## src/rtl/mips_pkg.sv

```systemverilog
// Shared constants and types for the MIPS instruction-fetch front end.
// Imported by the fetch top level and its prefetch FIFO.
package mips_pkg;

    localparam int INSTR_W = 32;

    localparam logic [31:0] RESET_PC_DEFAULT = 32'h0000_0000;

    typedef enum logic {
        FETCH   = 1'b0,
        DISCARD = 1'b1
    } fetchState_t;

endpackage

```

## src/rtl/fetch_fifo.sv

```systemverilog
// Prefetch queue: DEPTH-entry synchronous FIFO of {instr, pc} pairs.
// Head entry is read straight from registered storage.
module fetch_fifo
    import mips_pkg::*;
#(
    parameter int DEPTH = 4,
    parameter int WIDTH = 64
) (
    input  logic                     Clk,
    input  logic                     Rst,
    input  logic                     Push,
    input  logic [WIDTH-1:0]         PushData,
    input  logic                     Pop,
    input  logic                     Flush,
    output logic [WIDTH-1:0]         HeadData,
    output logic [$clog2(DEPTH):0]   Count,
    output logic                     Full,
    output logic                     Empty
);

    localparam int AW = $clog2(DEPTH);
    localparam logic [AW:0] FULL_COUNT = (AW + 1)'(DEPTH);

    logic [WIDTH-1:0] mem [DEPTH];
    logic [AW-1:0]    rdPtr;
    logic [AW-1:0]    wrPtr;
    logic [AW:0]      count;
    logic             doPush;
    logic             doPop;

    assign Full   = (count == FULL_COUNT);
    assign Empty  = (count == '0);
    assign doPop  = Pop && !Empty;
    assign doPush = Push && !Flush && (!Full || doPop);

    // Storage, pointers and occupancy; flush only rewinds the pointers.
    always_ff @(posedge Clk or posedge Rst) begin
        if (Rst) begin
            for (int i = 0; i < DEPTH; i++) begin
                mem[i] <= '0;
            end
            rdPtr <= '0;
            wrPtr <= '0;
            count <= '0;
        end else if (Flush) begin
            rdPtr <= '0;
            wrPtr <= '0;
            count <= '0;
        end else begin
            if (doPush) begin
                mem[wrPtr] <= PushData;
                wrPtr      <= wrPtr + 1'b1;
            end
            if (doPop) begin
                rdPtr <= rdPtr + 1'b1;
            end
            if (doPush && !doPop) begin
                count <= count + 1'b1;
            end else if (doPop && !doPush) begin
                count <= count - 1'b1;
            end
        end
    end

    assign HeadData = mem[rdPtr];
    assign Count    = count;

endmodule

```

## src/rtl/fetch_prefetch_queue.sv

```systemverilog
// Fetch front end: owns the fetch PC, issues one-at-a-time word reads,
// buffers returned words for decode and drops wrong-path data on redirect.
module fetch_prefetch_queue
    import mips_pkg::*;
#(
    parameter int          DEPTH    = 4,
    parameter logic [31:0] RESET_PC = RESET_PC_DEFAULT
) (
    input  logic               Clk,
    input  logic               Rst,
    output logic               ImemReq,
    output logic [31:0]        ImemRdAddr,
    input  logic               ImemAck,
    input  logic [INSTR_W-1:0] ImemRdData,
    output logic               InstrValid,
    input  logic               DecodeReady,
    output logic [INSTR_W-1:0] Instruction,
    output logic [31:0]        PCOut,
    output logic [31:0]        PCPlus4,
    input  logic               Redirect,
    input  logic [31:0]        RedirectPC
);

    localparam int CW = $clog2(DEPTH) + 1;
    localparam logic [CW:0] DEPTH_C = (CW + 1)'(DEPTH);
    localparam logic [31:0] WORD_MASK = 32'hFFFF_FFFC;

    fetchState_t state;

    logic [31:0]          FetchPC;
    logic [31:0]          reqAddr;
    logic                 outstanding;
    logic [CW-1:0]        count;
    logic [CW:0]          inFlight;
    logic                 full;
    logic                 empty;
    logic [INSTR_W+31:0]  headData;
    logic                 ackValid;
    logic                 push;
    logic                 pop;

    assign inFlight = {1'b0, count} + {{CW{1'b0}}, outstanding};

    assign ImemReq    = !Rst && (outstanding || (inFlight < DEPTH_C));
    assign ImemRdAddr = outstanding ? reqAddr : FetchPC;

    assign ackValid = ImemAck && ImemReq;
    assign push     = ackValid && (state == FETCH) && !Redirect
                      && (!full || pop);
    assign pop      = InstrValid && DecodeReady;

    assign InstrValid  = !empty;
    assign Instruction = headData[INSTR_W+31:32];
    assign PCOut       = headData[31:0];
    assign PCPlus4     = PCOut + 32'd4;

    fetch_fifo #(
        .DEPTH (DEPTH),
        .WIDTH (INSTR_W + 32)
    ) uFifo (
        .Clk      (Clk),
        .Rst      (Rst),
        .Push     (push),
        .PushData ({ImemRdData, FetchPC}),
        .Pop      (pop),
        .Flush    (Redirect),
        .HeadData (headData),
        .Count    (count),
        .Full     (full),
        .Empty    (empty)
    );

    // Fetch PC, held request address and the wrong-path discard FSM.
    always_ff @(posedge Clk or posedge Rst) begin
        if (Rst) begin
            state       <= FETCH;
            FetchPC     <= RESET_PC & WORD_MASK;
            reqAddr     <= RESET_PC & WORD_MASK;
            outstanding <= 1'b0;
        end else begin
            if (ackValid) begin
                outstanding <= 1'b0;
            end else if (ImemReq) begin
                outstanding <= 1'b1;
                reqAddr     <= ImemRdAddr;
            end

            if (Redirect) begin
                FetchPC <= RedirectPC & WORD_MASK;
            end else if (push) begin
                FetchPC <= FetchPC + 32'd4;
            end

            unique case (state)
                FETCH: begin
                    if (Redirect && ImemReq && !ImemAck) begin
                        state <= DISCARD;
                    end
                end
                DISCARD: begin
                    if (ackValid) begin
                        state <= FETCH;
                    end
                end
            endcase
        end
    end

endmodule

```

## config.mk

```make
export PLATFORM = asap7
export DESIGN_NAME = fetch_prefetch_queue
export DESIGN_NICKNAME = d
export VERILOG_FILES = /design/src/rtl/mips_pkg.sv /design/src/rtl/fetch_fifo.sv /design/src/rtl/fetch_prefetch_queue.sv
export SDC_FILE = /design/constraint.sdc
export NUM_CORES = 1
export LEC_CHECK = 0
export ABC_AREA = 1
export BUFFER_PORTS_ARGS = -buffer_cell BUFx2_ASAP7_75t_R
export CORE_MARGIN = 1.2
export CORE_UTILIZATION = 54
export CORNER = TC
export CTS_CLUSTER_DIAMETER = 10
export CTS_CLUSTER_SIZE = 30
export DETAILED_ROUTE_END_ITERATION = 12
export PLACE_DENSITY = 0.82
export SLEW_MARGIN = 20
export SYNTH_ARGS = -nofsm -noshare
export SYNTH_HDL_FRONTEND = slang
export SYNTH_SLANG_ARGS = --single-unit
```

## constraint.sdc

```tcl
# times in ps, capacitances in fF
create_clock -name Clk -period 1350 [get_ports Clk]
set_input_delay 337.5 -clock Clk [delete_from_list [all_inputs] [get_ports Clk]]
set_output_delay 337.5 -clock Clk [all_outputs]
set_load 2 [all_outputs]
```

; ---- Word level (Yosys, flattened, before mapping)
; Index checks and enable logic that the tools add are counted.
[totals]
output_inout_bits = 130
ff_bits = 329
elab_cells = 81
[classes]
order_cmp = 4
mux = 21
addsub = 7
n_bitwise = 5
n_eq_ne = 1
n_reduce_logical = 32
[op_table]
columns = op, count
row1 = bitwise mux 256 bit, 1
row2 = 2-to-1 mux 64 bit, 3
row3 = binary-select mux 64 bit (select 2 bit), 1
row4 = demux 64 bit (select 2 bit), 1
row5 = 2-to-1 mux 32 bit, 3
row6 = adder 32 x 3 -> 32 bit (second input constant), 2
row7 = logical AND 1 bit, 14
row8 = 2-to-1 mux 3 bit, 3
row9 = 2-to-1 mux 2 bit, 4
row10 = nonzero test 2 bit, 4
row11 = logical NOT 1 bit, 7
row12 = >= comparator 3 bit (second input constant), 2
row13 = NOT 2 -> 3 bit, 2
row14 = adder 2 x 1 -> 2 bit (second input constant), 2
row15 = adder 3 x 1 -> 4 bit, 1
row16 = < comparator 4 x 3 -> 1 bit (second input constant), 1
row17 = 2-to-1 mux 1 bit, 4
row18 = AND reduction 2 bit, 2
row19 = adder 3 x 1 -> 3 bit (second input constant), 1
row20 = equality test 3 bit (second input constant), 1
row21 = logical NOT 3 bit, 1
row22 = logical OR 1 bit, 3
row23 = < comparator 3 x 1 -> 1 bit (second input constant), 1
row24 = NOT 1 bit, 3
row25 = 3 further kinds, 3

; ---- Logic depth before layout (Yosys ltp)
; Gate-level depths: netlist of run 1.
[logic_depth]
word_depth = 15
mapped_depth = 13
mapped_depth_nobuf = 11

; ---- Hierarchy
; A second synthesis of run 1 with hierarchy kept.
[unflattened]
hier_cells = 1861
hier_area_um2 = 267.893
[modules_own_cells]
columns = module, cells_per_inst, area_per_inst_um2, n_inst
row1 = fetch_fifo, 1250, 192.762, 1
row2 = fetch_prefetch_queue, 611, 75.131, 1

; ---- Least setup slack after synthesis of run 1
; Ideal clock, no wire load.
[synth_path]
path_type = input to output
from = in Rst
to = out ImemReq
setup_slack_ps = 19.9
arrival_ps = 992.6
required_ps = 1012.5
stages = 3
path_cell_list = INVx2 OAI21x1 INVx1
[synth_via]
elab_chain_cells = 2
[synth_lines]
columns = item, line
row1 = start: declaration, fetch_prefetch_queue.sv:10  ; input logic Rst,
row2 = logical NOT 1 bit (no line), n/a
row3 = logical AND 1 bit, fetch_prefetch_queue.sv:44  ; assign ImemReq = !Rst && (outstanding || (inFlight < DEPTH_C));
row4 = end: declaration, fetch_prefetch_queue.sv:11  ; output logic ImemReq,
; Every way passes these cells.

; ---- Final worst setup path of run 1
[layout_path]
from = reg uFifo.rdPtr[0]
to = out PCPlus4[25]
[layout_via]
elab_chain_cells = 5
[layout_lines]
columns = item, line
row1 = start: declaration, fetch_fifo.sv:25  ; logic [AW-1:0] rdPtr;
row2 = start signal: assignment, fetch_fifo.sv:55  ; rdPtr <= rdPtr + 1'b1;
row3 = NOT 2 -> 3 bit (implied by the code), fetch_fifo.sv:65  ; assign HeadData = mem[rdPtr];
row4 = binary-select mux 64 bit (select 2 bit), fetch_fifo.sv:65
row5 = 2-to-1 mux 64 bit (implied by the code) (2 in series), fetch_fifo.sv:65
row6 = adder 32 x 3 -> 32 bit, fetch_prefetch_queue.sv:55  ; assign PCPlus4 = PCOut + 32'd4;
row7 = end: declaration, fetch_prefetch_queue.sv:19  ; output logic [31:0] PCPlus4,
; Every way passes these cells. The select of a mux whose other input is x is not followed.

==> results of run 1 <==
## critical path, cell delays in order (launching register included)
cell and delay [ps]:
DFFASRHQNx1 78, INVx5 61, BUFx3 103, NOR2x1 33
NOR2x1 23, NOR2x2 22, NAND2x1 19, NOR2x1 26
NAND3x2 42, NOR3x2 31, AND2x2 30, NOR2x2 10
BUFx2 21
## where the power goes
group / switching [mW] / internal (mW) / leakage (nW)
registers: 0.0527 / 0.344 / 59.7
logic: 0.285 / 0.254 / 137
clock network: 0.0995 / 0.0843 / 9.30
## metal layers
layer / routed length, µm / part of all wire / global-route usage / vias to the layer above
M3: 2680 / 0.51 / 0.224 / 1296
M7: 0 / 0 / 0 / -
M5: 135 / 0.026 / 0.0145 / 0
M1: - / - / - / 6462
M2: 1850 / 0.35 / 0.252 / 9752
M4: 616 / 0.12 / 0.0218 / 143
M6: 0 / 0 / 0 / 0
## sequential cells by signal (all words and copies together) (netlist names)
register	flops
state	1
reqAddr	32
uFifo.wrPtr	2
uFifo.mem	248
outstanding	1
uFifo.rdPtr	2
FetchPC	30
uFifo.Count	3
## logic make-up after synthesis
kind of cell              share of synthesized area
AOI/OAI and AO/OA                             0.231
xor gates and xnor gates                     0.0186
buffers and inverters                        0.0662
DFF                                           0.466
other                                      0.000337
and+or+nand+nor                               0.218
## stage by stage
| step | util | worst slack (ps) |
|---|---|---|
| 2_1_floorplan | - | 19.9 |
| 3_3_place_gp | 0.598 | 443 |
| 3_5_place_dp | 0.598 | 438 |
| 4_1_cts | 0.612 | 341 |
| 5_1_grt | 0.616 | 335 |
| 6_report | 0.616 | 357 |
## cells in the final DEF, fill, tap and decap left out, types with 20 or more instances in the layout
cell type,n
INVx1,109
NOR2x1,295
AND2x2,61
DFFASRHQNx1,319
AO21x1,400
XOR2x2,27
TIEHIx1,319
OA21x2,109
NOR2x2,20
BUFx2,192
OAI21x1,48
NAND2x1,171
## worst min-delay path by stage
stage / startpoint / end
CTS: reqAddr[0]$_DFFE_PP0P_ / reqAddr[0]$_DFFE_PP0P_
detailed placement: reqAddr[0]$_DFFE_PP0P_ / reqAddr[0]$_DFFE_PP0P_
global route: reqAddr[0]$_DFFE_PP0P_ / reqAddr[0]$_DFFE_PP0P_
global placement: reqAddr[1]$_DFFE_PP0P_ / reqAddr[1]$_DFFE_PP0P_
floorplan: reqAddr[0]$_DFFE_PP0P_ / reqAddr[0]$_DFFE_PP0P_
finish: reqAddr[1]$_DFFE_PP0P_ / reqAddr[1]$_DFFE_PP0P_
## cells in the mapped netlist (2+ instances only)
cell           n
AND4x1         5
OAI21x1       48
OAI22x1       12
BUFx12f        5
INVx2          6
DFFASRHQNx1  319
OR4x1          3
NOR3x1         4
AO22x1        18
AND2x2        61
AOI21x1       16
BUFx4f         3
NAND3x1        7
NAND2x2        5
NOR2x2        20
NAND2x1      171
INVx1        109
BUFx3         19
XOR2x2        27
XNOR2x2        3
BUFx6f        18
NAND3x2        2
OR2x2          5
OA21x2       109
OR3x1          6
NOR2x1       295
AOI22x1        7
NOR3x2         2
AO21x1       400
BUFx2         80
OA22x2         3
AND3x1        18
AO32x1         4
## cell type report
class | instances | area, µm² | share of cell area
multi-input cells | 1255 | 121 | 0.417
flip-flops and latches | 319 | 121 | 0.416
repair buffers | 209 | 17.6 | 0.0607
tie cells | 323 | 14.1 | 0.0486
inverters | 118 | 5.47 | 0.0188
clock buffers | 17 | 5.02 | 0.0173
well taps | 160 | 4.67 | 0.0161
clock inverters | 7 | 1.56 | 0.00537
==> flow_metrics.env, run 1 <==
export IMPL_status="complete, no violations"
export IMPL_setup_viol=0
export IMPL_vdd_ir_drop_max_v=0.00237
export IMPL_synth_warnings=1
export IMPL_syn_area_per_cell_um2=0.143
export IMPL_netlist_area_leader_share=0.466
export IMPL_skew_ps=10.3
export IMPL_netlist_area_um2=259
export IMPL_async_reset_ff_frac=1.00
export IMPL_ios=199
export IMPL_tightestPinTransition_ps=263
export IMPL_grt_use_total=0.105
export IMPL_cp_max_fo=83
export IMPL_ys_seq_area_frac=0.466
export IMPL_drtIter0Drc=331
export IMPL_r2r_cells=10
export IMPL_r2r_start="outstanding$_DFFE_PP0P_"
export IMPL_cp_data_arrival_time_ps=656
export IMPL_ys_ff_latch=319
export IMPL_dp_hpwl_mm=3.40
export IMPL_final_area_um2=290
export IMPL_die_area_um2=591
export IMPL_crit_end="PCPlus4[25]"
export IMPL_reg2reg_slack_ps=810
export IMPL_clock_root_buffer="BUFx8"
export IMPL_grt_max_degree=155
export IMPL_netlist_top_cells_area="DFFASRHQNx1 47%, AO21x1 13%, NOR2x1 10%"
export IMPL_worstSkewPairLatency_ps=90
export IMPL_routed_wirelength_mm=5.28
export IMPL_core_area_um2=471
export IMPL_cts_resized=0
export IMPL_via_per_inst=7.33
export IMPL_path_clk_slew_ps=22
export IMPL_worstSetupStartpointType="flop"
export IMPL_p_per_area_nw_per_um2=3850
export IMPL_cts_sinks=319
export IMPL_io_buffers=192
export IMPL_via_count=17700
export IMPL_cts_tree="built"
export IMPL_diodes=0
export IMPL_rsz0062_at_grt="no"
export IMPL_die_h_um=24.3
export IMPL_gp_congestion=0.551
export IMPL_first_global_vias=16100
export IMPL_dr_pass1_iters=4
export IMPL_post_dp_cell_area_um2=282
export IMPL_synth_top_flop_cell="DFFASRHQNx1"
export IMPL_post_cts_setup_buffers=0
export IMPL_period_needed_ps=993
export IMPL_htreeDepth=1
export IMPL_ant_nets=0
export IMPL_nets=2311
export IMPL_area_growth_pct=12.0
export IMPL_start_util=0.550
export IMPL_p_total_mw=1.12
export IMPL_max_cap_viol_count=0
export IMPL_holdPathStages=1
export IMPL_synth_cells=1819
export IMPL_dpl_cell_count=2378
export IMPL_cts_buffer_depth=3
export IMPL_fill_cells=2259
export IMPL_final_cells=2408
export IMPL_post_route_drc_count=0
export IMPL_gr_total_overflow=0
export IMPL_required_ps=1013
export IMPL_crit_type="flop to primary output"
export IMPL_die_width_um=24.3
export IMPL_crit_start="uFifo.rdPtr[0]$_DFFE_PP0P_"
export IMPL_regToRegEndpoint="uFifo.mem[178]$_DFFE_PP0P_"
export IMPL_hold_viol=0
export IMPL_grt_pass1_wl_mm=8.31
export IMPL_drive_gt1_frac=0.214
export IMPL_cts_hold_buf=0
export IMPL_hold_ws_ps=57.4
export IMPL_finalSetupTns_ps=0
export IMPL_wire_per_inst_um=2.19
export IMPL_p_leak_nw=206
export IMPL_synth_cell_types=42
export IMPL_end_kind="primary output"
export IMPL_yosys_area_top_type="DFFASRHQNx1"
export IMPL_maxSlewHeadroom=0.178
export IMPL_hp_class="flop to flop"
export IMPL_rows=80
export IMPL_finalCritPeriodShare=0.736
export IMPL_timing_fmax_mhz=1010
export IMPL_drv_slew=0
export IMPL_cts_buffers_inserted=16
Power figures use the tool's default switching activity.
==> run 2, diff against run 1 <==
==> constraint.sdc (replaced) <==
# times in ps, capacitances in fF
create_clock -name Clk -period 979 [get_ports Clk]
set_input_delay 244.75 -clock Clk [delete_from_list [all_inputs] [get_ports Clk]]
set_output_delay 244.75 -clock Clk [all_outputs]
set_load 2 [all_outputs]
==> flow_metrics.env, run 2 (synthesized netlist as in run 1, its figures left out) <==
export IMPL_clock_root_buffer="BUFx8"
export IMPL_tightestPinTransition_ps=380
export IMPL_nets=2310
export IMPL_p_per_area_nw_per_um2=5360
export IMPL_worstSkewPairLatency_ps=88
export IMPL_worst_slack_ps=177
export IMPL_largest_reg_flops=248
export IMPL_die_width_um=24.3
export IMPL_worstSetupStartpointType="flop"
export IMPL_status="complete, but fails checks"
export IMPL_crit_end="PCPlus4[29]"
export IMPL_cts_tree="built"
export IMPL_diodes=0
export IMPL_cts_sinks=319
export IMPL_top_regs="uFifo.mem (248), reqAddr (32), FetchPC (30)"
export IMPL_drtIter0Drc=377
export IMPL_end_kind="primary output"
export IMPL_cp_max_fo=65
export IMPL_rows=80
export IMPL_regToRegEndpoint="uFifo.mem[29]$_DFFE_PP0P_"
export IMPL_drive_gt1_frac=0.215
export IMPL_skew_ps=9.40
export IMPL_grt_max_degree=139
export IMPL_rsz0062_at_grt="no"
export IMPL_timing_fmax_mhz=1250
export IMPL_die_h_um=24.3
export IMPL_crit_path_top_delay_cell="BUFx3"
export IMPL_crit_start="uFifo.rdPtr[1]$_DFFE_PP0P_"
export IMPL_path_clk_slew_ps=20
export IMPL_required_ps=734
export IMPL_multiInputGateArea_um2=121
export IMPL_period_needed_ps=802
export IMPL_ant_nets=0
export IMPL_dr_pass1_iters=4
export IMPL_gr_total_overflow=0
export IMPL_hp_class="flop to flop"
export IMPL_post_route_drc_count=0
export IMPL_grt_pass1_wl_mm=8.41
export IMPL_m3_length_mm=2.68
export IMPL_core_area_um2=471
export IMPL_cp_data_arrival_time_ps=558
export IMPL_grt_use_total=0.105
export IMPL_post_route_util=0.617
export IMPL_ios=199
export IMPL_die_area_um2=591
export IMPL_cts_buffer_depth=3
export IMPL_cts_buffers_inserted=16
export IMPL_fill_cells=2303
export IMPL_setup_viol=0
export IMPL_crit_path_cell_trace="BUFx3 -> OAI21x1 -> NOR2x1 -> NOR2x2 -> NAND2x1 -> NOR2x1 -> NAND3x2 -> NOR3x2 -> AND2x2 -> NOR2x2 -> BUFx2"
export IMPL_p_total_mw=1.56
export IMPL_gp_congestion=0.541
export IMPL_area_growth_pct=12.1
export IMPL_pre_cts_slack_ps=273
export IMPL_wire_per_inst_um=2.18
export IMPL_finalSetupTns_ps=0
export IMPL_m2Wirelength_mm=1.86
export IMPL_reg2reg_slack_ps=252
export IMPL_hold_viol=0
export IMPL_first_global_vias=16400
export IMPL_routed_wirelength_mm=5.26
export IMPL_start_util=0.550
export IMPL_seq_area_um2=121
export IMPL_layout_common_cells="400 x AO21x1, 319 x DFFASRHQNx1, 319 x TIEHIx1"
export IMPL_post_cts_setup_buffers=0
export IMPL_max_cap_viol_count=0
export IMPL_drv_slew=62
export IMPL_maxSlewHeadroom=-0.186
export IMPL_r2r_cells=10
export IMPL_wl_m4_um=589
export IMPL_max_flop_register="uFifo.mem"
export IMPL_vdd_ir_drop_max_v=0.00291
export IMPL_io_buffers=192
export IMPL_r2r_start="outstanding$_DFFE_PP0P_"
export IMPL_final_common_cell="AO21x1"
export IMPL_via_per_inst=7.32
export IMPL_cts_hold_buf=0
export IMPL_finalCritPeriodShare=0.819
export IMPL_via_count=17600
export IMPL_dp_hpwl_mm=3.39
export IMPL_cts_resized=0
export IMPL_post_dp_cell_area_um2=282
export IMPL_final_area_um2=291
export IMPL_cp_slowest_stage_delay_ps=98
export IMPL_crit_type="flop to primary output"
export IMPL_failed_checks="slew limit"
export IMPL_p_leak_nw=204
export IMPL_htreeDepth=1
==> run 2: layer usage <==
| layer | vias to the layer above | track usage | share of wire |
|---|---|---|---|
| M7 | - | 0 | 0 |
| M6 | 0 | 0 | 0 |
| M5 | 0 | 0.0153 | 0.026 |
| M4 | 142 | 0.0206 | 0.11 |
| M3 | 1244 | 0.223 | 0.51 |
| M2 | 9792 | 0.255 | 0.35 |
| M1 | 6463 | - | - |
==> run 2: layout make-up <==
type | instances | share of cell area
tie cells | 323 | 0.0486
well taps | 160 | 0.0161
flip-flops and latches | 319 | 0.416
clock inverters | 5 | 0.00477
clock buffers | 22 | 0.0196
repair buffers | 208 | 0.0596
inverters | 118 | 0.0188
multi-input cells | 1255 | 0.417
==> run 2: worst min path at each step <==
| stage | startpoint | end | slack [ps] | cells past startpoint |
|---|---|---|---|---|
| global route | reqAddr[1]$_DFFE_PP0P_ | reqAddr[1]$_DFFE_PP0P_ | 59 | 1 |
| CTS | reqAddr[0]$_DFFE_PP0P_ | reqAddr[0]$_DFFE_PP0P_ | 57 | 1 |
| finish | reqAddr[0]$_DFFE_PP0P_ | reqAddr[0]$_DFFE_PP0P_ | 58 | 1 |
| detailed placement | reqAddr[0]$_DFFE_PP0P_ | reqAddr[0]$_DFFE_PP0P_ | 58 | 1 |
| floorplan | reqAddr[0]$_DFFE_PP0P_ | reqAddr[0]$_DFFE_PP0P_ | 55 | 1 |
| global placement | reqAddr[1]$_DFFE_PP0P_ | reqAddr[1]$_DFFE_PP0P_ | 56 | 1 |
==> run 2: worst max-delay path, delay by kind of cell, from the launching register on <==
family	cells	cell delay, ps
AND/OR/NAND/NOR	8	200
buffers and inverters	2	120
flip-flops	1	67
AO/OA/AOI/OAI	1	46
==> run 2: through the flow <==
stage,hold WS [ps],std cells
3_3_place_gp,56.2,2378
4_1_cts,57.2,2405
2_1_floorplan,54.5,2140
3_5_place_dp,57.9,2378
5_1_grt,59.0,2410
6_report,57.8,2410
==> run 2: report_power, final <==
group,total (mW),internal (mW),switching (mW)
clock network,0.266,0.127,0.139
logic,0.743,0.352,0.391
registers,0.549,0.474,0.0750
total,1.56,0.953,0.604
